--- config.mk ---
export PLATFORM = asap7
export DESIGN_NAME = mc_controller_ws
export DESIGN_NICKNAME = d
export VERILOG_FILES = /design/src/rtl/mc_controller_ws.sv
export SDC_FILE = /design/constraint.sdc
export NUM_CORES = 1
export LEC_CHECK = 0
export ABC_AREA = 1
export BUFFER_PORTS_ARGS = -buffer_cell BUFx2_ASAP7_75t_R
export CORE_MARGIN = 2.5
export CORE_UTILIZATION = 45
export CORNER = TC
export CTS_CLUSTER_SIZE = 28
export DETAILED_ROUTE_END_ITERATION = 12
export PLACE_DENSITY_LB_ADDON = 0.1
export SETUP_SLACK_MARGIN = 20.0
export SYNTH_ARGS = -nofsm -noshare
export SYNTH_HDL_FRONTEND = slang
export SYNTH_SLANG_ARGS = --single-unit
--- constraint.sdc ---
# times in ps, capacitances in fF
create_clock -name clk -period 350 [get_ports clk]
set_input_delay 0 -clock clk [delete_from_list [all_inputs] [get_ports clk]]
set_output_delay 0 -clock clk [all_outputs]
set_load 0.5 [all_outputs]
--- src/rtl/mc_controller_ws.sv ---
// Multicycle MIPS control unit with merged ALU-control decode, memory wait states,
// configurable instruction-fetch beat count and a sticky bus-timeout error state.
//
// state   | meaning
// --------+----------------------------------------------------------
// FETCH   | read one instruction beat per memready, advance PC per beat
// DECODE  | compute branch target, dispatch on op
// MEMADR  | address / immediate-op ALU step
// LBRD    | byte load read, waits for memready
// LBWR    | write loaded byte to register file
// SBWR    | byte store, held until memready
// IMMWR   | write immediate-op result to rt
// RTYPEEX | R-type ALU step
// RTYPEWR | write R-type result to rd
// BEQEX   | branch if equal
// BNEEX   | branch if not equal
// JEX     | jump
// ERROR   | bus timeout, all controls idle until reset

module mc_controller_ws #(
    parameter int FETCHBEATS = 4,
    parameter int WAITMAX    = 15
) (
    input  logic                  clk,
    input  logic                  reset,
    input  logic [5:0]            op,
    input  logic [5:0]            funct,
    input  logic                  zero,
    input  logic                  memready,
    output logic                  memread,
    output logic                  memwrite,
    output logic                  alusrca,
    output logic                  memtoreg,
    output logic                  iord,
    output logic                  regwrite,
    output logic                  regdst,
    output logic                  immzero,
    output logic                  pcen,
    output logic [1:0]            pcsource,
    output logic [1:0]            alusrcb,
    output logic [FETCHBEATS-1:0] irwrite,
    output logic [2:0]            alucont,
    output logic                  illegal,
    output logic                  error
);

    localparam int              BW       = (FETCHBEATS > 1) ? $clog2(FETCHBEATS) : 1;
    localparam logic [BW-1:0]   LASTBEAT = BW'(FETCHBEATS - 1);
    localparam logic [7:0]      WAITLAST = 8'(WAITMAX - 1);

    localparam logic [5:0] OP_RTYPE = 6'b000000;
    localparam logic [5:0] OP_J     = 6'b000010;
    localparam logic [5:0] OP_BEQ   = 6'b000100;
    localparam logic [5:0] OP_BNE   = 6'b000101;
    localparam logic [5:0] OP_ADDI  = 6'b001000;
    localparam logic [5:0] OP_ANDI  = 6'b001100;
    localparam logic [5:0] OP_ORI   = 6'b001101;
    localparam logic [5:0] OP_XORI  = 6'b001110;
    localparam logic [5:0] OP_LB    = 6'b100000;
    localparam logic [5:0] OP_SB    = 6'b101000;

    typedef enum logic [3:0] {
        FETCH, DECODE, MEMADR, LBRD, LBWR, SBWR, IMMWR,
        RTYPEEX, RTYPEWR, BEQEX, BNEEX, JEX, ERROR
    } state_t;

    state_t          state;
    logic [BW-1:0]   beat;
    logic [7:0]      waitcnt;
    logic            waiting;
    logic            timeout;

    assign waiting = (state == FETCH) || (state == LBRD) || (state == SBWR);
    // memready in the terminal-count cycle still completes the access
    assign timeout = waiting && !memready && (waitcnt == WAITLAST);

    always_ff @(posedge clk) begin
        if (reset) begin
            state   <= FETCH;
            beat    <= '0;
            waitcnt <= '0;
        end else begin
            if (waiting && !memready && !timeout)
                waitcnt <= waitcnt + 8'd1;
            else
                waitcnt <= '0;

            case (state)
                FETCH: begin
                    if (timeout) begin
                        state <= ERROR;
                    end else if (memready) begin
                        if (beat == LASTBEAT) begin
                            beat  <= '0;
                            state <= DECODE;
                        end else begin
                            beat <= beat + BW'(1);
                        end
                    end
                end
                DECODE: begin
                    case (op)
                        OP_LB, OP_SB, OP_ADDI, OP_ANDI, OP_ORI, OP_XORI: state <= MEMADR;
                        OP_RTYPE: state <= RTYPEEX;
                        OP_BEQ:   state <= BEQEX;
                        OP_BNE:   state <= BNEEX;
                        OP_J:     state <= JEX;
                        default:  state <= FETCH;
                    endcase
                end
                MEMADR: begin
                    case (op)
                        OP_LB:                              state <= LBRD;
                        OP_SB:                              state <= SBWR;
                        OP_ADDI, OP_ANDI, OP_ORI, OP_XORI:  state <= IMMWR;
                        default:                            state <= FETCH;
                    endcase
                end
                LBRD: begin
                    if (timeout)       state <= ERROR;
                    else if (memready) state <= LBWR;
                end
                SBWR: begin
                    if (timeout)       state <= ERROR;
                    else if (memready) state <= FETCH;
                end
                RTYPEEX: state <= RTYPEWR;
                ERROR:   state <= ERROR;
                default: state <= FETCH;
            endcase
        end
    end

    always_comb begin
        memread  = 1'b0;
        memwrite = 1'b0;
        alusrca  = 1'b0;
        memtoreg = 1'b0;
        iord     = 1'b0;
        regwrite = 1'b0;
        regdst   = 1'b0;
        immzero  = 1'b0;
        pcen     = 1'b0;
        pcsource = 2'b00;
        alusrcb  = 2'b00;
        irwrite  = '0;
        alucont  = 3'b010;
        illegal  = 1'b0;
        error    = 1'b0;

        case (state)
            FETCH: begin
                memread = 1'b1;
                alusrcb = 2'b01;
                pcen    = memready;
                irwrite = memready ? (FETCHBEATS'(1) << beat) : '0;
            end
            DECODE: begin
                alusrcb = 2'b11;
                case (op)
                    OP_LB, OP_SB, OP_ADDI, OP_ANDI, OP_ORI, OP_XORI,
                    OP_RTYPE, OP_BEQ, OP_BNE, OP_J: illegal = 1'b0;
                    default:                        illegal = 1'b1;
                endcase
            end
            MEMADR: begin
                alusrca = 1'b1;
                alusrcb = 2'b10;
                case (op)
                    OP_ANDI: begin immzero = 1'b1; alucont = 3'b000; end
                    OP_ORI:  begin immzero = 1'b1; alucont = 3'b001; end
                    OP_XORI: begin immzero = 1'b1; alucont = 3'b011; end
                    default: alucont = 3'b010;
                endcase
            end
            LBRD: begin
                memread = 1'b1;
                iord    = 1'b1;
            end
            LBWR: begin
                regwrite = 1'b1;
                memtoreg = 1'b1;
            end
            SBWR: begin
                memwrite = 1'b1;
                iord     = 1'b1;
            end
            IMMWR: regwrite = 1'b1;
            RTYPEEX: begin
                alusrca = 1'b1;
                case (funct)
                    6'b100000: alucont = 3'b010;
                    6'b100010: alucont = 3'b110;
                    6'b100100: alucont = 3'b000;
                    6'b100101: alucont = 3'b001;
                    6'b100110: alucont = 3'b011;
                    6'b101010: alucont = 3'b111;
                    default:   alucont = 3'b101;
                endcase
            end
            RTYPEWR: begin
                regdst   = 1'b1;
                regwrite = 1'b1;
            end
            BEQEX, BNEEX: begin
                alusrca  = 1'b1;
                alucont  = 3'b110;
                pcsource = 2'b01;
                pcen     = (state == BEQEX) ? zero : ~zero;
            end
            JEX: begin
                pcen     = 1'b1;
                pcsource = 2'b10;
            end
            ERROR: begin
                alucont = 3'b000;
                error   = 1'b1;
            end
            default: alucont = 3'b010;
        endcase

        if (reset) begin
            memread  = 1'b0;
            memwrite = 1'b0;
            alusrca  = 1'b0;
            memtoreg = 1'b0;
            iord     = 1'b0;
            regwrite = 1'b0;
            regdst   = 1'b0;
            immzero  = 1'b0;
            pcen     = 1'b0;
            pcsource = 2'b00;
            alusrcb  = 2'b00;
            irwrite  = '0;
            alucont  = 3'b000;
            illegal  = 1'b0;
            error    = 1'b0;
        end
    end

endmodule

Yosys cells after proc, flatten, opt, wreduce, memory -nomap -nowiden
Cells that the tools add are included.
W data, S select, Z words.
- flip-flop bits (word level): 14
- input port bits: 16
- output and inout port bits: 22
- add/sub/neg operators: 2
- eq/ne operators: 33
- shift operators: 1
- multiplexer cells: 47
- bitwise operators: 3
- reduce and logical (&&, ||, !) cells: 21
- operators by type and width (operator ; count):
    $eq A6 B6 Y1 const B ; 8
    $mux W4 ; 10
    $pmux W4 S7 ; 1
    $eq A6 B4 Y1 const B ; 4
    $mux W1 ; 24
    $eq A4 B4 Y1 const B ; 5
    $pmux W4 S5 ; 1
    $pmux W3 S6 ; 1
    $eq A4 B3 Y1 const B ; 4
    $eq A6 B3 Y1 const B ; 2
    $pmux W2 S3 ; 2
    $pmux W3 S4 ; 1
    $reduce_or A10 Y1 ; 1
    $ne A3 B3 Y1 const B ; 3
    $pmux W3 S3 ; 1
    $add A8 B1 Y8 const B ; 1
    $eq A4 B2 Y1 const B ; 2
    $eq A8 B4 Y1 const B ; 1
    $reduce_or A2 Y1 ; 4
    $reduce_or A4 Y1 ; 2
    $eq A6 B2 Y1 const B ; 1
    $logic_not A6 Y1 ; 1
    $mux W2 ; 3
    $reduce_or A3 Y1 ; 2
    other kinds (16) ; 22

Longest topological paths before layout
Gate-level depths: netlist of run 1.
- depth after elaboration: 9
- gate-level depth with buffers: 11
- depth with buffers taken out: 10

Worst setup path before layout of run 1
OpenSTA, ideal clock, no wires.
- kind: register to register
- from: register state[1]
- to: register state[2]
- library setup time: 20.3 ps
- arrival: 233.9 ps
- slack: 95.8 ps
- stages on the path, launching flop included: 11
- cell sequence: DFFHQNx1 BUFx12f INVx5 NOR2x2 NAND2x2 NAND2x2 OAI21x1 OAI21x1 OAI21x1 NOR2x1 NOR2x2
- cells in the longest elaborated chain, start to end: 7
- RTL lines (item ; line ; text):
    start, declared ; 67 ; state_t state;
    start signal, assigned ; 79 ; state <= FETCH;
    start signal, assigned ; 91 ; state <= ERROR;
    start signal, assigned ; 95 ; state <= DECODE;
    $eq A4 B2 Y1 or $logic_not A4 Y1 (tied branches) ; 73, 88 ;
    $logic_or A1 B1 Y1 (2 in series) ; 73 ; assign waiting = (state == FETCH) || (state == LBRD) || (state == SBWR);
    $logic_and A1 B1 Y1 (2 in series) ; 75 ; assign timeout = waiting && !memready && (waitcnt == WAITLAST);
    $mux W4 (tied with other cells) ; 124 ; if (timeout) state <= ERROR;
    $pmux W4 S7 or $reduce_and A4 Y1 (tied branches) ; n/a ;
Several ways; a longest one is shown, not always the timed one.
A chain may end at the register's enable or synchronous reset.

Worst setup path in the final report of run 1
- from: register state[1]
- to: output port alucont[2]
- cells in the longest elaborated chain, start to end: 4
- RTL lines (item ; line ; text):
    $eq A4 B4 Y1 ; 151 ; case (state)
    $reduce_or A2 Y1 ; n/a ;
    $pmux W3 S4 * ; 151 ;
    $mux W3 * ; 222 ; if (reset) begin
    end, declared ; 42 ; output logic [2:0] alucont,
Every way passes the cells marked *; elsewhere a longest branch is shown, timed or not.

==> results of run 1 <==
[placed cells by master (no fill, tap or decap), drive strengths merged]
cell type / n
AOI22: 2
AO22: 1
BUF: 44
AND2: 15
AOI21: 12
XNOR2: 1
OR3: 3
AND5: 1
AO32: 2
INV: 32
AO21: 7
XOR2: 1
AND4: 3
NOR3: 2
OAI21: 8
NAND2: 29
NOR2: 33
NAND3: 1
AND3: 22
OA211: 1
OA21: 7
DFFHQN: 14
[worst paths after layout]
| path | cells past startpoint | endpoint | from | slack (ps) |
|---|---|---|---|---|
| hold reg to reg | 2 | waitcnt[3] | waitcnt[3] | 67 |
| hold / removal | 4 | state[1] | reset | 0.9 |
| setup / recovery | 7 | alucont[2] | state[1] | 36 |
| setup reg to reg | 7 | state[2] | state[1] | 61 |
[power by group through the flow]
stage	registers [W]	clock network (W)	logic (W)
after floorplan	0.0000643	0	0.0000802
after global placement	0.0000694	0	0.0000868
after detailed placement	0.0000692	0	0.0000867
after CTS	0.0000671	0.0000318	0.0000876
after global routing	0.0000677	0.0000335	0.0000919
final	0.0000673	0.0000311	0.0000868
[layout make-up]
type	instances	area, µm²
Sequential cell	14	4.10
Clock buffer	4	0.335
Fill cell	282	21.1
Tap cell	50	1.46
Inverter	32	1.52
Timing Repair Buffer	40	2.92
Multi-Input combinational cell	151	15.2
[stage by stage]
step | utilization (%) | instance area [µm²] | total power (W)
global route | 54.8 | 25.6 | 0.000193
floorplan | - | 21.8 | 0.000145
CTS | 54.8 | 25.5 | 0.000186
global placement | 53.6 | 25.0 | 0.000156
finish | 54.8 | 25.6 | 0.000185
detailed placement | 53.6 | 25.0 | 0.000156
[sequential cells by signal, indices dropped and copies added (netlist names)]
signal and count:
beat 2, waitcnt 8, state 4
[metal layers]
metal,vias up,routed length (µm)
M4,18,49
M7,-,0
M1,731,-
M2,894,195
M6,0,0
M3,69,209
M5,0,27
[critical path: stages, from the launching register on]
cell and delay, ps:
DFFHQNx1 95, NOR2x1 43, NOR2x1 21, INVx1 21, AOI21x1 21, INVx1 10, OA211x2 36, BUFx2 21
[repair_timing]
action | 4_1_cts | 5_1_grt
setup endpoints to repair | 0 | 1
endpoints found under the hold margin | 2 | 0
hold buffers | 3 | 0
resized for setup | 0 | 1
[cells by family after synthesis]
group | after synthesis | synth area share [%]
AND/OR/NAND/NOR | 109 | 48.1
XOR/XNOR | 2 | 1.47
buffers and inverters | 38 | 11.4
AO/OA/AOI/OAI | 40 | 20.3
flip-flops | 14 | 18.7
==> summary.txt, run 1 <==
Status
  – Run status: finished, final reports clean

Place
  – Final HPWL from detailed placement: around 420 µm
  – Count of buffers from port buffering: 37
  – Final GP Congestion: around 0.53
  – Dpl cells: roughly 280
  – Worst slack at placement: 61.2 ps

Yosys
  – Post-synth top flop: DFFHQNx1
  – Ys async rst share: 0%
  – Syn avg cell area: 0.107 µm²
  – Post-synthesis cell type with the largest combined area: DFFHQNx1
  – Cell count after synthesis: 203
  – Synth Cell Area: 21.8 µm²
  – Most frequent cells after synthesis: 28 x INVx1, 27 x NOR2x1, 25 x NAND2x1
  – Proportion of synthesized chip area in sequential cells: 18.7%
  – Post-synthesis cell type count: 31
  – Most repeated cell in the gate-level netlist after synthesis: INVx1
  – Synthesis warning total: 1
  – Cells taking the most area after synthesis: DFFHQNx1 19%, NOR2x1 11%, NAND2x1 10%, AND3x1 8.4%, AOI21x1 6.4%
  – Share of Yosys cell area claimed by the top area cell type: 18.7%
  – Post-Synthesis Net Count: 219
  – FF+latch count, synth: 14

STA
  – Min setup slack post-route: around 36 ps
  – Max_slew headroom: 46.2%
  – Worst Skew: 3.26 ps
  – Final Critical Period: 314 ps
  – Aggregate negative setup slack: 0 ps
  – Post-route clock period utilization: 89.8%
  – Final-report hold violation count: 0
  – Final setup vio count: 0
  – Measured slew at the worst slew-check pin: between 150 and 200 ps
  – Hold Slack: 0.924 ps
  – Peak Freq: between 3000 and 4000 MHz
  – RSZ-0062 raised after global routing: no
  – Final-report max-slew violation count: 0

Final layout
  – Post-layout nets: 258
  – Area Overhead vs Synth: 17.3%
  – Number of inserted diodes: 0
  – Non-filler cells, final: around 290
  – Fraction of final layout cells sized beyond drive strength 1: 35.3%

Hold path
  – Hold Crit Class: primary input to flip-flop

GRT
  – Via count of the first global-routing pass: between 1500 and 2000
  – Overflow left after global routing: 0
  – Maximum number of pins on one net before global-route repair: 25
  – Overall track demand over capacity in global routing: under 10%
  – Global-route layer with the greatest usage: M2
  – GRT M3 Usage: approximately 7.9%
  – M2 Resource Use GR: a little under 9%
  – First-pass GRT wire length: 758 µm
  – GR Util M4: under 10%

Clocking
  – H-tree lvl count: 1
  – Clock buffers created by TritonCTS: 3
  – TritonCTS clock tree: done
  – Post-CTS Setup Inserts: 0
  – Maximum count of clock buffers along a single path: 2
  – Clock network latency to the later pin of the worst-skew pair: about 44 ps
  – Number of sinks driven by the clock tree: 14
  – Clock input transition at the sequential cells of the worst setup and hold paths: ~28 ps
  – Master cell of the clock root buffer: BUFx2

Setup path
  – Data arrival time at the worst-slack endpoint: 314 ps
  – Required time at the worst-slack endpoint: 350 ps
  – Worst Setup End Kind: output pin
  – Critical setup path kind: flip-flop to output pin
  – CP Launch Type: flip-flop
  – Critical-path maximum fanout: 7

Detailed routing
  – Per-cell via count in the routed design: 5.88
  – Total number of vias: 1712
  – DR iter-0 viols: 38
  – WL final: 482 µm
  – Number of detailed-route iterations in the first pass: 4
  – Post-detailed-route count of antenna-violating nets: 0
  – WL per Instance: 1.66 µm
  – Remaining routing DRC violations: 0

Power
  – Portion of total power attributed to combinational logic: a little under half
  – Max VDD drop: 0.00134 V
  – Proportion of power drawn by the clock network: approximately 17%
  – Power per cell area: 7250 nW/µm²
  – Leakage Power: 23.6 nW
  – Sequential power share: between 30% and 40%
  – Net switching power: between 0.00007 and 0.00008 W
  – Net Sw Frac: 43.1%
  – Internal power contribution: 0.000105 W

Die
  – Core outline area: between 40 and 50 µm²
  – Initial core utilization: 46.7%
  – Die boundary height: about 12 µm
  – Die W: ~12 µm
  – Number of core rows: 25
  – Die ar.: around 140 µm²
  – I/O pin total: 38

Flow run
  – Reported max-cap violation count: 0
(Power assumes the default switching activity.)
==> inputs of run 2 (changes only) <==
REMOVE_ABC_BUFFERS = 1   (was not set)
==> run 2 against run 1 <==
Compared with the run above:
- cell area up 0.29%
- via count down 0.12%
- critical path depth up 1
- global-route usage up 0.060 points
- combinational power about the same
- final cell count up 0.34%
- wire length down 0.21%
- power down 0.41%
- count of clock-buffer cells in the layout unchanged
- sequential share of layout area down 0.10 points
- non-clock buffer count up 1
- register-to-register slack better by 2 ps
- highest routed layer unchanged
==> summary.txt, run 2 (synthesized netlist as in run 1, its figures left out) <==
Status
  – Run status: finished, final reports clean

Clocking
  – Master cell of the clock root buffer: BUFx2
  – Number of sinks driven by the clock tree: 14 (unchanged)
  – Post-CTS Setup Inserts: 0 (unchanged)
  – # resized after CTS: 0 (unchanged)
  – Clock buffers created by TritonCTS: 3 (unchanged)
  – H-tree lvl count: 1 (unchanged)
  – Clock network latency to the later pin of the worst-skew pair: 43 ps (about the same)
  – TritonCTS clock tree: done
  – Maximum count of clock buffers along a single path: 2 (unchanged)
  – Clock input transition at the sequential cells of the worst setup and hold paths: 28 ps (about the same)

Detailed routing
  – Total number of vias: 1710 (-0.12%)
  – WL per Instance: 1.65 µm (-0.55%)
  – Post-detailed-route count of antenna-violating nets: 0 (unchanged)
  – Per-cell via count in the routed design: 5.86 (-0.46%)
  – Remaining routing DRC violations: 0 (unchanged)
  – DR iter-0 viols: 53 (+39%)
  – WL final: 481 µm (-0.21%)
  – Number of detailed-route iterations in the first pass: 2 (-2)

GRT
  – Maximum number of pins on one net before global-route repair: 18 (-28%)
  – First-pass GRT wire length: 771 µm (+1.7%)
  – Overflow left after global routing: 0 (unchanged)
  – Via count of the first global-routing pass: 1660 (+2.3%)
  – Overall track demand over capacity in global routing: 4.19% (+0.060 points)

Final layout
  – Post-layout nets: 259 (+0.39%)
  – Max FFs per register: 8 (unchanged)
  – Util after Layout: 54.9% (+0.16 points)
  – Top library cells by usage in the layout, fill and taps aside: 43 x BUFx2, 28 x INVx1, 27 x NOR2x1
  – Number of inserted diodes: 0 (unchanged)
  – Area Overhead vs Synth: 17.6%
  – Fraction of final layout cells sized beyond drive strength 1: 35.1% (-0.15 points)
  – Largest registers in the final layout: waitcnt: 8 flops, state: 4 flops, beat: 2 flops
  – Most common cell after layout, fill and taps aside: BUFx2
  – Most flop-heavy register: waitcnt

Power
  – Net Sw Frac: 42.9% (-0.20 points)
  – Proportion of power drawn by the clock network: 16.6% (-0.2 points)
  – Power per cell area: 7200 nW/µm² (-0.69%)
  – Max VDD drop: 0.00192 V (+43%)
  – Portion of total power attributed to combinational logic: 47.0% (about the same)
  – Leakage Power: 23.7 nW (+0.21%)
  – Sequential power share: 36.3% (about the same)
  – Internal power contribution: 0.000105 W (about the same)
  – Net switching power: 0.0000792 W (-0.86%)

Setup path
  – Endpoint of the worst-slack reg-to-reg timing path: state[2]
  – Number of cells on the worst reg-to-reg path: 7 (unchanged)
  – Critical path depth in cells: 8 (+1)
  – Critical-path maximum fanout: 7 (unchanged)
  – Critical setup path kind: flip-flop to output pin
  – Worst Setup End Kind: output pin
  – Critical path's slowest cell: DFFHQNx1
  – Category of cells accounting for the largest share of critical-path delay: flip-flops
  – Minimum setup slack among reg-to-reg paths: 62 ps (+2 ps)
  – Buffering stage count on the worst path with inverters included: 4 (+1)
  – CP Launch Type: flip-flop
  – Beginning of the worst register-to-register path: state[1]
  – Required time at the worst-slack endpoint: 350 ps (about the same)
  – Data arrival time at the worst-slack endpoint: 315 ps (about the same)
  – Largest stage delay, worst path: 88 ps (-8 ps)
  – Cells along the critical path: INVx2 -> NOR2x1 -> NOR2x1 -> INVx1 -> AOI21x1 -> INVx1 -> OA211x2 -> BUFx2

Die
  – Core outline area: 46.7 µm² (unchanged)
  – Number of core rows: 25 (unchanged)
  – I/O pin total: 38 (unchanged)
  – Initial core utilization: 46.7% (unchanged)
  – Die W: 12.0 µm (unchanged)
  – Die ar.: 143 µm² (unchanged)
  – Die boundary height: 12.0 µm (unchanged)

STA
  – Aggregate negative setup slack: 0 ps (unchanged)
  – Measured slew at the worst slew-check pin: 96.7 ps (-75.3 ps)
  – Final-report max-slew violation count: 0 (unchanged)
  – Final setup vio count: 0 (unchanged)
  – RSZ-0062 raised after global routing: no
  – Peak Freq: 3180 MHz (-0.21%)
  – Final-report hold violation count: 0 (unchanged)
  – Post-route clock period utilization: 89.9% (+0.19 points)
  – Final Critical Period: 315 ps (+0.668 ps)
  – Max_slew headroom: 69.8% (+24 points)
  – Worst Skew: 2.95 ps (-0.314 ps)

Place
  – Final GP Congestion: 0.520 (-2.2%)
  – Final HPWL from detailed placement: 423 µm (+1.3%)
  – Count of buffers from port buffering: 37 (unchanged)

Hold path
  – Worst hold stages: 4 (unchanged)
  – Capture endpoint of the worst hold path: state[1]
  – Hold Crit Start: reset
  – Hold Crit Class: primary input to flip-flop

Flow run
  – Reported max-cap violation count: 0 (unchanged)
[run 2: cell count changes in the layout (fill, tap and decap cells not counted)]
cell / previous run / this run
BUFx3: 0 / 1
DFFHQNx1: 13 / 14
DFFHQNx2: 1 / 0
[run 2: worst max-delay path by stage]
stage / startpoint / to / slack (ps)
2_1_floorplan: state[1] / state[2] / 74
3_3_place_gp: state[1] / state[2] / 64
3_5_place_dp: state[1] / state[2] / 62
4_1_cts: state[0] / alucont[2] / 35
5_1_grt: state[0] / alucont[2] / 22
6_report: state[0] / alucont[2] / 35
[run 2: layout make-up]
cell class	instances	area (µm²)
sequential	14	4.08
clock buffer	4	0.335
timing repair buffer	41	3.00
multi-input combinational	151	15.2
tap	50	1.46
inverter	32	1.52
fill	279	21.0
[run 2: per-stage QoR]
step           power, W  hold slack [ps]  cell area [µm²]  instances  setup WS, ps
6_report       0.000184            0.884             25.6        292          35.2
3_5_place_dp   0.000156             20.6             25.1        285          61.6
4_1_cts        0.000186             1.56             25.6        292          34.6
5_1_grt        0.000192             2.32             25.6        292          22.2
2_1_floorplan  0.000137            -5.29             20.8        197          73.8
3_3_place_gp   0.000156             21.1             25.1        285          64.4
[run 2: power groups by stage]
stage | combinational, W | clock (W) | sequential, W
2_1_floorplan | 0.0000692 | 0 | 0.0000680
3_3_place_gp | 0.0000872 | 0 | 0.0000692
3_5_place_dp | 0.0000870 | 0 | 0.0000691
4_1_cts | 0.0000878 | 0.0000309 | 0.0000670
5_1_grt | 0.0000919 | 0.0000325 | 0.0000675
6_report | 0.0000868 | 0.0000307 | 0.0000670
[run 2: routing by layer]
metal	track usage [%]	share of wire, %	wire [µm]
M7	0	0	0
M4	2.69	14	65
M5	1.67	5.4	26
M3	7.96	43	207
M6	0	0	0
M2	8.22	38	181
[run 2: timing repair]
action	4_1_cts	5_1_grt
endpoints found under the setup margin	0	0
hold endpoints to repair	2	0
hold buffers	3	0
[run 2: worst reg2reg max path, stage by stage (launching register included)]
cell	delay [ps]
DFFHQNx1	91
NAND2x1	41
NOR2x2	29
OAI21x1	34
OAI21x1	20
OAI21x1	25
NOR2x1	23
NOR2x2	12
==> inputs of run 3 (changes only) <==
PLACE_DENSITY = 0.69   (was not set)
PLACE_DENSITY_LB_ADDON = not set   (was 0.1)
==> run 3 against run 2 <==
Compared with the run above:
- first-iteration DRC count decreased by 32%
- largest power group unchanged
- combinational power decreased by 0.5%
- clock skew decreased by 0.24 ps
- clock power decreased by 3%
- worst hold slack got worse by 0.071 ps
- largest cell class unchanged
==> summary.txt, run 3 (synthesized netlist as in run 1, its figures left out) <==
GRT
  – Via count of the first global-routing pass: 1578 (-4.9%)
  – Maximum number of pins on one net before global-route repair: 18 (unchanged)
  – First-pass GRT wire length: 734 µm (-4.8%)
  – Overall track demand over capacity in global routing: 3.96% (-0.24 points)
  – Overflow left after global routing: 0 (unchanged)

STA
  – Final setup vio count: 0 (unchanged)
  – Aggregate negative setup slack: 0 ps (unchanged)
  – Worst Skew: 2.71 ps (-0.239 ps)
  – RSZ-0062 raised after global routing: no
  – Max_slew headroom: 65.1% (-4.7 points)
  – Measured slew at the worst slew-check pin: 112 ps (+14.9 ps)
  – Final Critical Period: 312 ps (-2.54 ps)
  – Final-report hold violation count: 0 (unchanged)
  – Peak Freq: 3200 MHz (+0.81%)
  – Final-report max-slew violation count: 0 (unchanged)
  – Post-route clock period utilization: 89.2% (-0.72 points)

Setup path
  – Critical-path maximum fanout: 7 (unchanged)
  – Cells along the critical path: INVx2 -> NOR2x1 -> NOR2x1 -> INVx1 -> AOI21x1 -> INVx1 -> OA211x2 -> BUFx2
  – CP Launch Type: flip-flop
  – Worst Setup End Kind: output pin
  – Category of cells accounting for the largest share of critical-path delay: flip-flops
  – Data arrival time at the worst-slack endpoint: 312 ps (-3 ps)
  – Critical setup path kind: flip-flop to output pin
  – Required time at the worst-slack endpoint: 350 ps (about the same)
  – Buffering stage count on the worst path with inverters included: 4 (unchanged)
  – Largest stage delay, worst path: 88 ps (about the same)
  – Critical path's slowest cell: DFFHQNx1
  – Minimum setup slack among reg-to-reg paths: 61 ps (about the same)

Die
  – Number of core rows: 25 (unchanged)
  – Die boundary height: 12.0 µm (unchanged)
  – Core outline area: 46.7 µm² (unchanged)
  – Die ar.: 143 µm² (unchanged)
  – Die W: 12.0 µm (unchanged)
  – Initial core utilization: 46.7% (unchanged)
  – I/O pin total: 38 (unchanged)

Final layout
  – Most flop-heavy register: waitcnt
  – Fraction of final layout cells sized beyond drive strength 1: 35.1% (unchanged)
  – Post-layout nets: 259 (unchanged)
  – Top library cells by usage in the layout, fill and taps aside: 43 x BUFx2, 28 x INVx1, 27 x NOR2x1
  – Max FFs per register: 8 (unchanged)
  – Area Overhead vs Synth: 17.6% (unchanged)
  – Number of inserted diodes: 0 (unchanged)
  – Most common cell after layout, fill and taps aside: BUFx2
  – Largest registers in the final layout: waitcnt: 8 flops, state: 4 flops, beat: 2 flops

Detailed routing
  – WL per Instance: 1.55 µm (-5.8%)
  – DR iter-0 viols: 36 (-32%)
  – Remaining routing DRC violations: 0 (unchanged)
  – M3 Routed Length: 194 µm (-6.3%)
  – Wire length on M4: 43 µm (-34%)
  – Per-cell via count in the routed design: 5.73 (-2.1%)
  – Post-detailed-route count of antenna-violating nets: 0 (unchanged)
  – DRT M2 WL: 193 µm (+6.6%)
  – WL final: 453 µm (-5.8%)
  – Number of detailed-route iterations in the first pass: 2 (unchanged)
  – Uppermost metal layer occupied by signal nets: M5
  – Total number of vias: 1674 (-2.1%)

Power
  – Total design power: 0.000183 W (-0.71%)
  – Max VDD drop: 0.00220 V (+15%)
  – Leakage Power: 23.7 nW (unchanged)
  – Power per cell area: 7150 nW/µm² (-0.71%)

Clocking
  – TritonCTS clock tree: done
  – Master cell of the clock root buffer: BUFx2
  – Hold bufs inserted after CTS: 3 (unchanged)
  – Maximum count of clock buffers along a single path: 2 (unchanged)
  – Post-CTS Setup Inserts: 0 (unchanged)
  – Clock buffers created by TritonCTS: 3 (unchanged)
  – H-tree lvl count: 1 (unchanged)
  – Clock input transition at the sequential cells of the worst setup and hold paths: 26 ps (about the same)
  – Number of sinks driven by the clock tree: 14 (unchanged)
  – Clock network latency to the later pin of the worst-skew pair: 43 ps (about the same)
  – # resized after CTS: 0 (unchanged)

Place
  – Count of buffers from port buffering: 37 (unchanged)
  – Final GP Congestion: 0.531 (+2.1%)
  – Final HPWL from detailed placement: 396 µm (-6.3%)

Flow run
  – Reported max-cap violation count: 0 (unchanged)

Status
  – Run status: finished, final reports clean

Hold path
  – Hold Crit Class: primary input to flip-flop
==> run 3: cell counts in the layout (fill, tap and decap cells not counted) <==
Identical to the previous run, type by type.
==> run 3: stage by stage <==
stage / hold slack [ps] / std cells / instance area, µm² / setup slack (ps) / util [%]
3_5_place_dp: 20.3 / 285 / 25.1 / 60.4 / 53.8
6_report: 0.813 / 292 / 25.6 / 37.7 / 54.9
5_1_grt: 0.364 / 292 / 25.6 / 22.6 / 54.9
3_3_place_gp: 20.3 / 285 / 25.1 / 64.0 / 53.8
2_1_floorplan: -5.29 / 197 / 20.8 / 73.8 / -
4_1_cts: 0.761 / 292 / 25.6 / 35.0 / 54.9
==> run 3: tightest hold or removal path: stages <==
cell,delay [ps]
BUFx2,13
BUFx2,20
BUFx2,20
AOI21x1,7
==> run 3: routing by layer <==
metal	global-route usage, %	vias up
M5	1.26	0
M1	-	733
M4	2.00	21
M7	0	-
M3	7.18	74
M2	8.87	846
M6	0	0
==> run 3: final timing paths <==
kind                                 start          to  depth (start not counted)
worst max-delay path              state[0]  alucont[2]                          8
worst min-delay path                 reset    state[1]                          4
worst max register to register    state[1]    state[2]                          7
worst min register to register  waitcnt[3]  waitcnt[3]                          2
==> run 3: layout make-up <==
| class | instances | area [µm²] |
|---|---|---|
| fillers | 280 | 21.0 |
| multi-input cells | 151 | 15.2 |
| flip-flops and latches | 14 | 4.08 |
| repair buffers | 41 | 3.00 |
| inverters | 32 | 1.52 |
| well taps | 50 | 1.46 |
| clock buffers | 4 | 0.335 |
==> run 3: power breakdown <==
group / internal [W] / switching, W / leakage (nW)
combinational: 0.0000347 / 0.0000517 / 20.2
clock: 0.0000140 / 0.0000158 / 0.341
sequential: 0.0000566 / 0.0000104 / 3.09
total: 0.000105 / 0.0000779 / 23.7
